==> config.mk <==
export PLATFORM = asap7
export DESIGN_NAME = ar_add_gate
export DESIGN_NICKNAME = d
export VERILOG_FILES = /design/src/rtl/ar_add_gate.sv
export SDC_FILE = /design/constraint.sdc
export NUM_CORES = 1
export LEC_CHECK = 0
export BUFFER_PORTS_ARGS = -buffer_cell BUFx2_ASAP7_75t_R
export CAP_MARGIN = 40
export CORE_AREA = 0.5 0.5 4.6 4.8
export CORNER = WC
export CTS_CLUSTER_SIZE = 14
export DETAILED_ROUTE_END_ITERATION = 10
export DIE_AREA = 0 0 5.1 5.3
export GPL_ROUTABILITY_DRIVEN = 0
export GPL_TIMING_DRIVEN = 0
export PLACE_DENSITY_LB_ADDON = 0.12
export REMOVE_ABC_BUFFERS = 1
export SYNTH_ARGS = -nofsm -noshare
export SYNTH_HDL_FRONTEND = slang
export SYNTH_SLANG_ARGS = --single-unit
==> constraint.sdc <==
# times in ps, capacitances in fF
create_clock -name CLOCK -period 960 [get_ports CLOCK]
set_clock_uncertainty 15 [all_clocks]
set_input_delay 48 -clock CLOCK [delete_from_list [all_inputs] [get_ports CLOCK]]
set_output_delay 48 -clock CLOCK [all_outputs]
set_load 1 [all_outputs]
==> src/rtl/ar_add_gate.sv <==
// Bit-serial AR add gate: adds the intermediate bus into the recirculating AR word, LSB first.
// Optional framing check enabled by defining AR_ADD_SYNC_CHECK_EN.
module ar_add_gate (
    input  logic       CLOCK,
    input  logic       rst,
    input  logic       IB,
    input  logic       AR_IN,
    input  logic       T0,
    input  logic       TS,
    input  logic       ADD,
    input  logic       IS,
    output logic       LB,
    output logic       CY,
    output logic       ACT,
    output logic       OVFLW,
    output logic [4:0] BIT_CNT,
    output logic       SYNC_ERR
);

    localparam int unsigned CNT_W = 5;
    localparam logic [CNT_W-1:0] LAST_BIT = CNT_W'(28);

    logic             addw;
    logic             cin;
    logic             act_d;
    logic             cy_d;
    logic             ovf_d;
    logic [CNT_W-1:0] cnt_d;

    // Serial full adder; reset forces pass-through of IB.
    always_comb begin
        addw  = rst & (T0 ? ADD : ACT);
        cin   = T0 ? (ADD & IS) : CY;
        LB    = addw ? (IB ^ AR_IN ^ cin) : IB;
        cy_d  = addw & ~TS & ((IB & AR_IN) | (IB & cin) | (AR_IN & cin));
        ovf_d = TS & addw & (IB ~^ AR_IN) & (LB ^ IB);
        act_d = T0 ? ADD : ACT;
        if (T0) begin
            cnt_d = CNT_W'(1);
        end else if (BIT_CNT == LAST_BIT) begin
            cnt_d = '0;
        end else begin
            cnt_d = BIT_CNT + CNT_W'(1);
        end
    end

    always_ff @(posedge CLOCK or negedge rst) begin
        if (!rst) begin
            CY      <= 1'b0;
            ACT     <= 1'b0;
            OVFLW   <= 1'b0;
            BIT_CNT <= '0;
        end else begin
            CY      <= cy_d;
            ACT     <= act_d;
            OVFLW   <= ovf_d;
            BIT_CNT <= cnt_d;
        end
    end

`ifdef AR_ADD_SYNC_CHECK_EN
    logic t0_seen;
    logic sync_err_q;
    logic frame_bad;

    // The first T0 after reset aligns the counter and is never a framing error.
    always_comb begin
        frame_bad = (TS & ~T0 & (BIT_CNT != LAST_BIT)) |
                    (T0 & t0_seen & (BIT_CNT != '0));
    end

    always_ff @(posedge CLOCK or negedge rst) begin
        if (!rst) begin
            t0_seen    <= 1'b0;
            sync_err_q <= 1'b0;
        end else begin
            t0_seen    <= t0_seen | T0;
            sync_err_q <= sync_err_q | frame_bad;
        end
    end

    assign SYNC_ERR = sync_err_q;
`else
    assign SYNC_ERR = 1'b0;
`endif

endmodule

==> results of run 1 <==
==> power by group through the flow <==
stage,registers (mW),logic (mW),clock network (mW)
after floorplan,0.00660,0.00300,0
after global placement,0.00670,0.00459,0
after detailed placement,0.00673,0.00462,0
after CTS,0.00661,0.00484,0.00501
after global routing,0.00666,0.00510,0.00523
final,0.00660,0.00481,0.00494
==> synth_stat cells <==
| cell type | n | area [sq um] |
|---|---|---|
| AOI21x1 | 1 | 0.117 |
| AND2x2 | 2 | 0.175 |
| AND3x4 | 1 | 0.204 |
| OR2x2 | 3 | 0.262 |
| INVx1 | 8 | 0.350 |
| TIEHIx1 | 1 | 0.0437 |
| NAND2x1 | 2 | 0.175 |
| OA21x2 | 2 | 0.204 |
| OA211x2 | 4 | 0.467 |
| OR4x1 | 2 | 0.204 |
| DFFASRHQNx1 | 8 | 3.03 |
| XOR2x1 | 1 | 0.175 |
| OR3x1 | 2 | 0.175 |
| AND3x1 | 3 | 0.262 |
| BUFx2 | 3 | 0.219 |
| NOR3x1 | 1 | 0.160 |
| INVx2 | 2 | 0.117 |
| AND5x1 | 1 | 0.117 |
| NOR2x1 | 2 | 0.175 |
| OAI21x1 | 2 | 0.233 |
| BUFx3 | 1 | 0.0875 |
| TIELOx1 | 1 | 0.0437 |
| AO21x1 | 3 | 0.262 |
| XOR2x2 | 1 | 0.160 |
| XNOR2x1 | 1 | 0.175 |
==> kinds of logic after synthesis <==
logic type / Yosys count / share of synthesized area, %
buf+inv: 14 / 10.2
other cells: 2 / 1.15
compound gates: 12 / 16.9
xor+xnor: 3 / 6.72
flops: 8 / 39.9
simple gates: 19 / 25.1
==> cells in the final DEF (no fill, tap or decap), types with 2 or more instances in the layout <==
cell type    instances
BUFx2               23
DFFASRHQNx1          8
TIEHIx1              8
INVx1                8
OA211x2              4
OR2x2                3
AO21x1               3
AND3x1               3
INVx2                2
OR3x1                2
OA21x2               2
OAI21x1              2
AND2x2               2
OR4x1                2
NAND2x1              2
NOR2x1               2
==> per-layer routing <==
layer	share of wire [%]	track usage [%]	up-vias
M1	-	-	227
M5	5.4	3.83	0
M2	40	15.1	305
M4	8.1	1.77	12
M6	0	0	0
M7	0	0	-
M3	45	11.3	26
==> how the worst max path moves through the flow <==
stage	slack [ps]	to	cells after the start	start
floorplan	631	LB	4	CY$_DFF_PN0_
finish	528	LB	5	CY$_DFF_PN0_
detailed placement	590	LB	5	CY$_DFF_PN0_
global placement	592	LB	5	CY$_DFF_PN0_
global route	518	LB	5	CY$_DFF_PN0_
CTS	528	LB	5	CY$_DFF_PN0_
==> layout make-up <==
type                            instances  area share [%]
Clock buffer                            3            2.16
Multi-Input combinational cell         34            36.5
Timing Repair Buffer                   20            14.4
Sequential cell                         8            29.9
Tie cell                                9            3.88
Tap cell                               30            8.62
Inverter                               10            4.60
==> flip-flops by register name (all words and copies together), names as in the netlist <==
register,cells
ACT,1
CY,1
BIT_CNT,5
OVFLW,1
==> critical path, stage by stage (launching register included) <==
cell and delay, ps:
DFFASRHQNx1 103, NOR2x1 42, OR3x1 40, AND5x1 67, XOR2x1 34, BUFx2 29
==> per-stage QoR <==
stage | setup WS (ps) | power (mW) | area, sq um
6_report | 528 | 0.0164 | 10.1
5_1_grt | 518 | 0.0170 | 10.1
4_1_cts | 528 | 0.0165 | 10.1
3_5_place_dp | 590 | 0.0113 | 9.64
3_3_place_gp | 592 | 0.0113 | 9.64
2_1_floorplan | 631 | 0.00960 | 7.60
==> timing repair <==
item / CTS / global route
hold buffers: 4 / 0
setup endpoints to repair: 0 / 0
endpoints found under the hold margin: 9 / 0
==> impl_metrics.yaml, run 1 <==
layout:
  fillers: 101
  drive_above_1_share_pct: 45.2
  nets: 94
  antenna-diode-count: 0
  final_core_util_pct: 61.9
  ff_latch_area_sq_um: 3.03
  area_delta_synth_final_pct: 33.6
  fin_cells: 114
  multiInputGateArea_sq_um: 3.70
timing:
  final-hold-violation-count: 0
  timing.hold.ws_ps: 7.45
  period_share_pct: 45.1
  tightest_slew_ps: 101
  tns_ps: 0
  rsz0062_at_grt: "false"
  fmax_ghz: 2.31
  slew_headroom_pct: 68.4
  slew_viol_final: 0
  fin_crit_ps: 432
  setup_violations: 0
placed_design:
  dp_hpwl_um: 94.5
  portBuffers: 16
  dp_cells: 107
global_routing:
  groute.usage.overall_pct: 6.39
  grt_max_degree: 8
  grt-ovfl-total: 0
  grt_pass1_wl_um: 209
  first_global_vias: 554
setup_path:
  end_kind: "primary output"
  crit_path_max_fanout: 4
  path_class: "reg -> out"
  worst_ep_arrival_time_ps: 369
  cp.required_ps: 897
  ff2ff_setup_slack_ps: 644
  reg2reg_depth: 4
  r2r_start: "BIT_CNT[2]$_DFF_PN0_"
  crit_path_start_kind: "flop"
  r2r-end: "BIT_CNT[4]$_DFF_PN0_"
power_and_ir_drop:
  intPower_mw: 0.0109
  peakVddDrop_mv: 0.429
  p_switching_mw: 0.00534
  combPwrFrac_pct: 29.4
  p_seq_share_pct: 40.4
  clkPwrFrac_pct: 30.2
  cellLeakagePower_nw: 100
  p_sw_share_pct: 32.7
  p_per_area_nw_per_um2: 1610
hold_path:
  min_to: "CY$_DFF_PN0_"
  min-delay-start: "TS"
  min_path_cells: 3
  worst_hold_path_type: "in -> reg"
detailed_routing:
  vias: 570
  wl_m2_um: 44
  totalWireLength_um: 111
  wl_m4_um: 9
  wl_per_cell_um: 0.974
  viasPerCell: 5.00
  firstDrtPassIters: 1
  antenna_left: 0
  drtIter0Drc: 0
  wl_m3_um: 50
  drc: 0
flow_run:
  drv_cap: 0
synth:
  yosysUniqueCellTypes: 25
  netlist_area_sq_um: 7.60
  synth_warnings: 1
  seq_area_frac_synth_pct: 39.9
  syn_area_per_cell_sq_um: 0.131
  synth-seq-cells: 8
  synthCells: 58
die:
  ioPinCount: 18
  row_count: 15
  initial_utilization_pct: 46.3
  die_h_um: 5.30
  die_w_um: 5.10
  coreArea_sq_um: 16.4
  die-area_sq_um: 27.0
cts:
  post_cts.repair.setup_buffers: 0
  htree_levels: 1
  cts_resized: 0
  cts_root_buf: "BUFx2"
  insertion_delay_ps: 54
  clk_pin_slew_ps: 22
  cts.path.max_buffers: 2
  cts_sinks: 8
  numCtsBuffers: 3
  cts_tree: "built"
run_status:
  status: "completed"
Note: power is estimated with default switching activity, not from simulation.
==> run 2: changes to the inputs <==
==> constraint.sdc (replaced) <==
# times in ps, capacitances in fF
create_clock -name CLOCK -period 410 [get_ports CLOCK]
set_clock_uncertainty 15 [all_clocks]
set_input_delay 20.5 -clock CLOCK [delete_from_list [all_inputs] [get_ports CLOCK]]
set_output_delay 20.5 -clock CLOCK [all_outputs]
set_load 1 [all_outputs]
==> impl_metrics.yaml, run 2 (synthesis results as in run 1) <==
layout:
  largest_register: "BIT_CNT"
  final_common_cell: "BUFx2"
  most-common-layout-cells: "BUFx2 (26), DFFASRHQNx1 (8), TIEHIx1 (8), INVx1 (8), OA211x2 (4)"
  antenna-diode-count: 0
  drive_above_1_share_pct: 47.1
  area_delta_synth_final_pct: 36.5
  fin_cells: 117
  nets: 97
  largest_reg_flops: 5
timing:
  setup_ws_ps: 8.72
  period_share_pct: 97.9
  tns_ps: 0
  slew_headroom_pct: 68.4
  final-hold-violation-count: 0
  fmax_ghz: 2.49
  tightest_slew_ps: 101
  rsz0062_at_grt: "false"
  fin_crit_ps: 401
  slew_viol_final: 0
  setup_violations: 0
cts:
  cts_root_buf: "BUFx2"
  numCtsBuffers: 3
  cts_resized: 0
  cts_tree: "built"
  cts_sinks: 8
  clk_pin_slew_ps: 22
  htree_levels: 1
  cts.path.max_buffers: 2
  insertion_delay_ps: 54
power_and_ir_drop:
  p_switching_mw: 0.0127
  cellLeakagePower_nw: 104
  p_per_area_nw_per_um2: 3720
  p_seq_share_pct: 40.0
  p_sw_share_pct: 32.9
  intPower_mw: 0.0258
  peakVddDrop_mv: 1.01
  combPwrFrac_pct: 29.9
  clkPwrFrac_pct: 30.1
detailed_routing:
  totalWireLength_um: 122
  viasPerCell: 4.98
  antenna_left: 0
  drc: 0
  wl_per_cell_um: 1.04
  vias: 583
  firstDrtPassIters: 2
  drtIter0Drc: 7
global_routing:
  grt_max_degree: 9
  grt_pass1_wl_um: 214
  first_global_vias: 566
  grt-ovfl-total: 0
  groute.usage.overall_pct: 6.54
run_status:
  status: "completed"
placed_design:
  pre_cts_slack_ps: 67.6
  dp_hpwl_um: 94.5
  portBuffers: 16
  dp_cells: 107
setup_path:
  ff2ff_setup_slack_ps: 95
  crit_path_max_fanout: 4
  cp.required_ps: 375
  crit_path_start_kind: "flop"
  path_class: "reg -> out"
  worst_ep_arrival_time_ps: 366
  end_kind: "primary output"
die:
  row_count: 15
  die_w_um: 5.10
  die_h_um: 5.30
  die-area_sq_um: 27.0
  ioPinCount: 18
  coreArea_sq_um: 16.4
  initial_utilization_pct: 46.3
flow_run:
  drv_cap: 0
hold_path:
  worst_hold_path_type: "in -> reg"
-- run 2: metrics by stage --
stage / hold WS (ps) / util, % / power, mW / instance area (sq um)
after floorplan: -22.7 / - / 0.0224 / 7.60
after global placement: 11.2 / 58.8 / 0.0263 / 9.64
after detailed placement: 11.3 / 58.8 / 0.0264 / 9.64
after CTS: 2.14 / 62.8 / 0.0386 / 10.3
after global routing: 3.69 / 63.2 / 0.0400 / 10.4
final: 2.73 / 63.2 / 0.0385 / 10.4
-- run 2: power groups by stage --
stage	sequential [mW]	combinational (mW)	clock (mW)
after floorplan	0.0154	0.00695	0
after global placement	0.0157	0.0106	0
after detailed placement	0.0157	0.0107	0
after CTS	0.0154	0.0115	0.0117
after global routing	0.0156	0.0122	0.0122
final	0.0154	0.0115	0.0116
-- run 2: path summary, 6_finish.rpt --
path / start / to / depth (start not counted)
hold reg to reg: ACT$_DFF_PN0_ / ACT$_DFF_PN0_ / 2
min in group asynchronous: rst / ACT$_DFF_PN0_ / 4
max in group asynchronous: rst / BIT_CNT[1]$_DFF_PN0_ / 4
setup reg to reg: CY$_DFF_PN0_ / OVFLW$_DFF_PN0_ / 5
hold / removal: TS / CY$_DFF_PN0_ / 4
setup / recovery: CY$_DFF_PN0_ / LB / 5
-- run 2: worst max-delay path: stages (launching register included) --
cell,delay [ps]
DFFASRHQNx1,103
NOR2x1,40
OR3x1,38
AND5x1,67
XOR2x1,34
BUFx2,29
-- run 2: cell type report --
type | instances | area, sq um
fill | 101 | 6.04
multi-input combinational | 34 | 3.70
sequential | 8 | 3.03
timing repair buffer | 23 | 1.68
tap | 30 | 0.875
inverter | 10 | 0.467
tie | 9 | 0.394
clock buffer | 3 | 0.219
-- run 2: timing repair --
| item | in CTS | in global routing |
|---|---|---|
| endpoints found under the hold margin | 11 | 0 |
| setup buffers | 0 | 1 |
| setup endpoints to repair | 0 | 1 |
| hold buffers | 6 | 0 |
-- run 2: layer usage --
layer	routed length, um	global-route usage [%]	vias to the layer above
M3	58	11.8	28
M5	7	3.83	0
M6	0	0	0
M4	9	1.77	13
M1	-	-	233
M7	0	0	-
M2	47	15.2	309
==> run 3: changes to the inputs <==
--- a/config.mk
+++ b/config.mk
@@ -7,11 +7,11 @@
 export LEC_CHECK = 0
 export BUFFER_PORTS_ARGS = -buffer_cell BUFx2_ASAP7_75t_R
 export CAP_MARGIN = 40
-export CORE_AREA = 0.5 0.5 4.6 4.8
+export CORE_MARGIN = 0.5
+export CORE_UTILIZATION = 45
 export CORNER = WC
 export CTS_CLUSTER_SIZE = 14
 export DETAILED_ROUTE_END_ITERATION = 10
-export DIE_AREA = 0 0 5.1 5.3
 export GPL_ROUTABILITY_DRIVEN = 0
 export GPL_TIMING_DRIVEN = 0
 export PLACE_DENSITY_LB_ADDON = 0.12
==> impl_metrics.yaml, run 3 (synthesis results as in run 1) <==
setup_path:
  path_class: "reg -> out"
  crit_start: "CY$_DFF_PN0_"
  r2r_start: "BIT_CNT[2]$_DFF_PN0_"
  crit_path_max_fanout: 4
  worst_ep_arrival_time_ps: 364
  end_kind: "primary output"
  crit_path_start_kind: "flop"
  cp.required_ps: 375
detailed_routing:
  totalWireLength_um: 126
  firstDrtPassIters: 2
  wl_m2_um: 48
  viasPerCell: 4.99
  antenna_left: 0
  wl_m4_um: 7
  drc: 0
  wl_per_cell_um: 1.07
  wl_m3_um: 63
  drtIter0Drc: 1
  vias: 589
hold_path:
  worst_hold_path_type: "in -> reg"
  min-delay-start: "T0"
timing:
  tns_ps: 0
  setup_violations: 0
  fmax_ghz: 2.50
  tightest_slew_ps: 104
  period_share_pct: 97.4
  rsz0062_at_grt: "false"
  final-hold-violation-count: 0
  slew_viol_final: 0
  slew_headroom_pct: 67.6
  fin_crit_ps: 399
global_routing:
  grt-ovfl-total: 0
  groute.usage.overall_pct: 7.51
  grt_max_degree: 9
  first_global_vias: 521
  grt_pass1_wl_um: 212
die:
  coreArea_sq_um: 16.4
  die_w_um: 5.11
  row_count: 15
  die_h_um: 5.11
  ioPinCount: 18
  die-area_sq_um: 26.1
  initial_utilization_pct: 46.3
run_status:
  status: "completed"
power_and_ir_drop:
  cellLeakagePower_nw: 105
  total_power_mw: 0.0391
  intPower_mw: 0.0259
  p_switching_mw: 0.0132
  p_sw_share_pct: 33.6
  combPwrFrac_pct: 29.8
  peakVddDrop_mv: 1.08
  p_per_area_nw_per_um2: 3750
  clkPwrFrac_pct: 30.7
  p_seq_share_pct: 39.4
layout:
  postLayoutCellArea_sq_um: 10.4
  area_delta_synth_final_pct: 37.4
  final_common_cell: "BUFx2"
  nets: 98
  largest_reg_flops: 5
  antenna-diode-count: 0
  most-common-layout-cells: "BUFx2 (27), DFFASRHQNx1 (8), TIEHIx1 (8), INVx1 (8), OA211x2 (4)"
  largest_register: "BIT_CNT"
  drive_above_1_share_pct: 47.7
  fillers: 103
cts:
  insertion_delay_ps: 56
  numCtsBuffers: 3
  cts_sinks: 8
  cts_tree: "built"
  htree_levels: 1
  cts_root_buf: "BUFx2"
  clk_pin_slew_ps: 25
  cts.path.max_buffers: 2
placed_design:
  portBuffers: 16
  dp_hpwl_um: 98.7
  dpl_cell_area_sq_um: 9.64
flow_run:
  drv_cap: 0
## run 3: changes by cell type in the layout (fill, tap and decap cells not counted), sizes merged
| cell | before | now |
|---|---|---|
| BUF | 26 | 27 |
## run 3: area by class of cell
class                      instances  area (sq um)  area share [%]
tap                               30         0.875            8.38
sequential                         8          3.03            29.1
multi-input combinational         34          3.70            35.5
clock buffer                       3         0.219            2.09
inverter                          10         0.467            4.47
tie                                9         0.394            3.77
timing repair buffer              24          1.75            16.8
## run 3: power by group through the flow
stage	sequential [mW]	clock (mW)	combinational, mW
global placement	0.0157	0	0.0106
global route	0.0156	0.0128	0.0124
detailed placement	0.0157	0	0.0108
floorplan	0.0154	0	0.00695
finish	0.0154	0.0120	0.0117
CTS	0.0155	0.0119	0.0115
## run 3: critical path, cell delays in order, from the launching register on
cell	delay, ps
DFFASRHQNx1	102
NOR2x1	38
OR3x1	37
AND5x1	67
XOR2x1	34
BUFx2	30
## run 3: metrics by stage
stage / hold WS [ps] / util, % / std cells / worst slack [ps]
detailed placement: 11.8 / 58.8 / 107 / 67.2
finish: 10.7 / 63.6 / 118 / 10.6
global route: 9.79 / 63.6 / 118 / 0.0217
global placement: 11.4 / 58.8 / 107 / 69.3
floorplan: -22.7 / - / 61 / 105
CTS: 0.439 / 62.8 / 116 / 4.05
## run 3: final timing paths
path,end,slack (ps),depth (start not counted)
worst max-delay path,LB,11,5
worst min-delay path,BIT_CNT[0]$_DFF_PN0_,11,3
worst max register to register,BIT_CNT[4]$_DFF_PN0_,96,4
worst min register to register,ACT$_DFF_PN0_,98,2
max in group asynchronous,OVFLW$_DFF_PN0_,336,4
min in group asynchronous,BIT_CNT[3]$_DFF_PN0_,21,4
## run 3: per-layer routing
layer / GRT usage [%] / part of all wire (%)
M5: 4.75 / 4.8
M4: 2.39 / 5.6
M6: 0 / 0
M2: 16.5 / 38
M7: 0 / 0
M3: 13.6 / 50
## run 3: repair_timing
action / in CTS / in global routing
hold buffers: 6 / 1
resized for setup: 0 / 0
setup buffers: 0 / 1
endpoints found under the setup margin: 0 / 1
hold endpoints to repair: 11 / 1
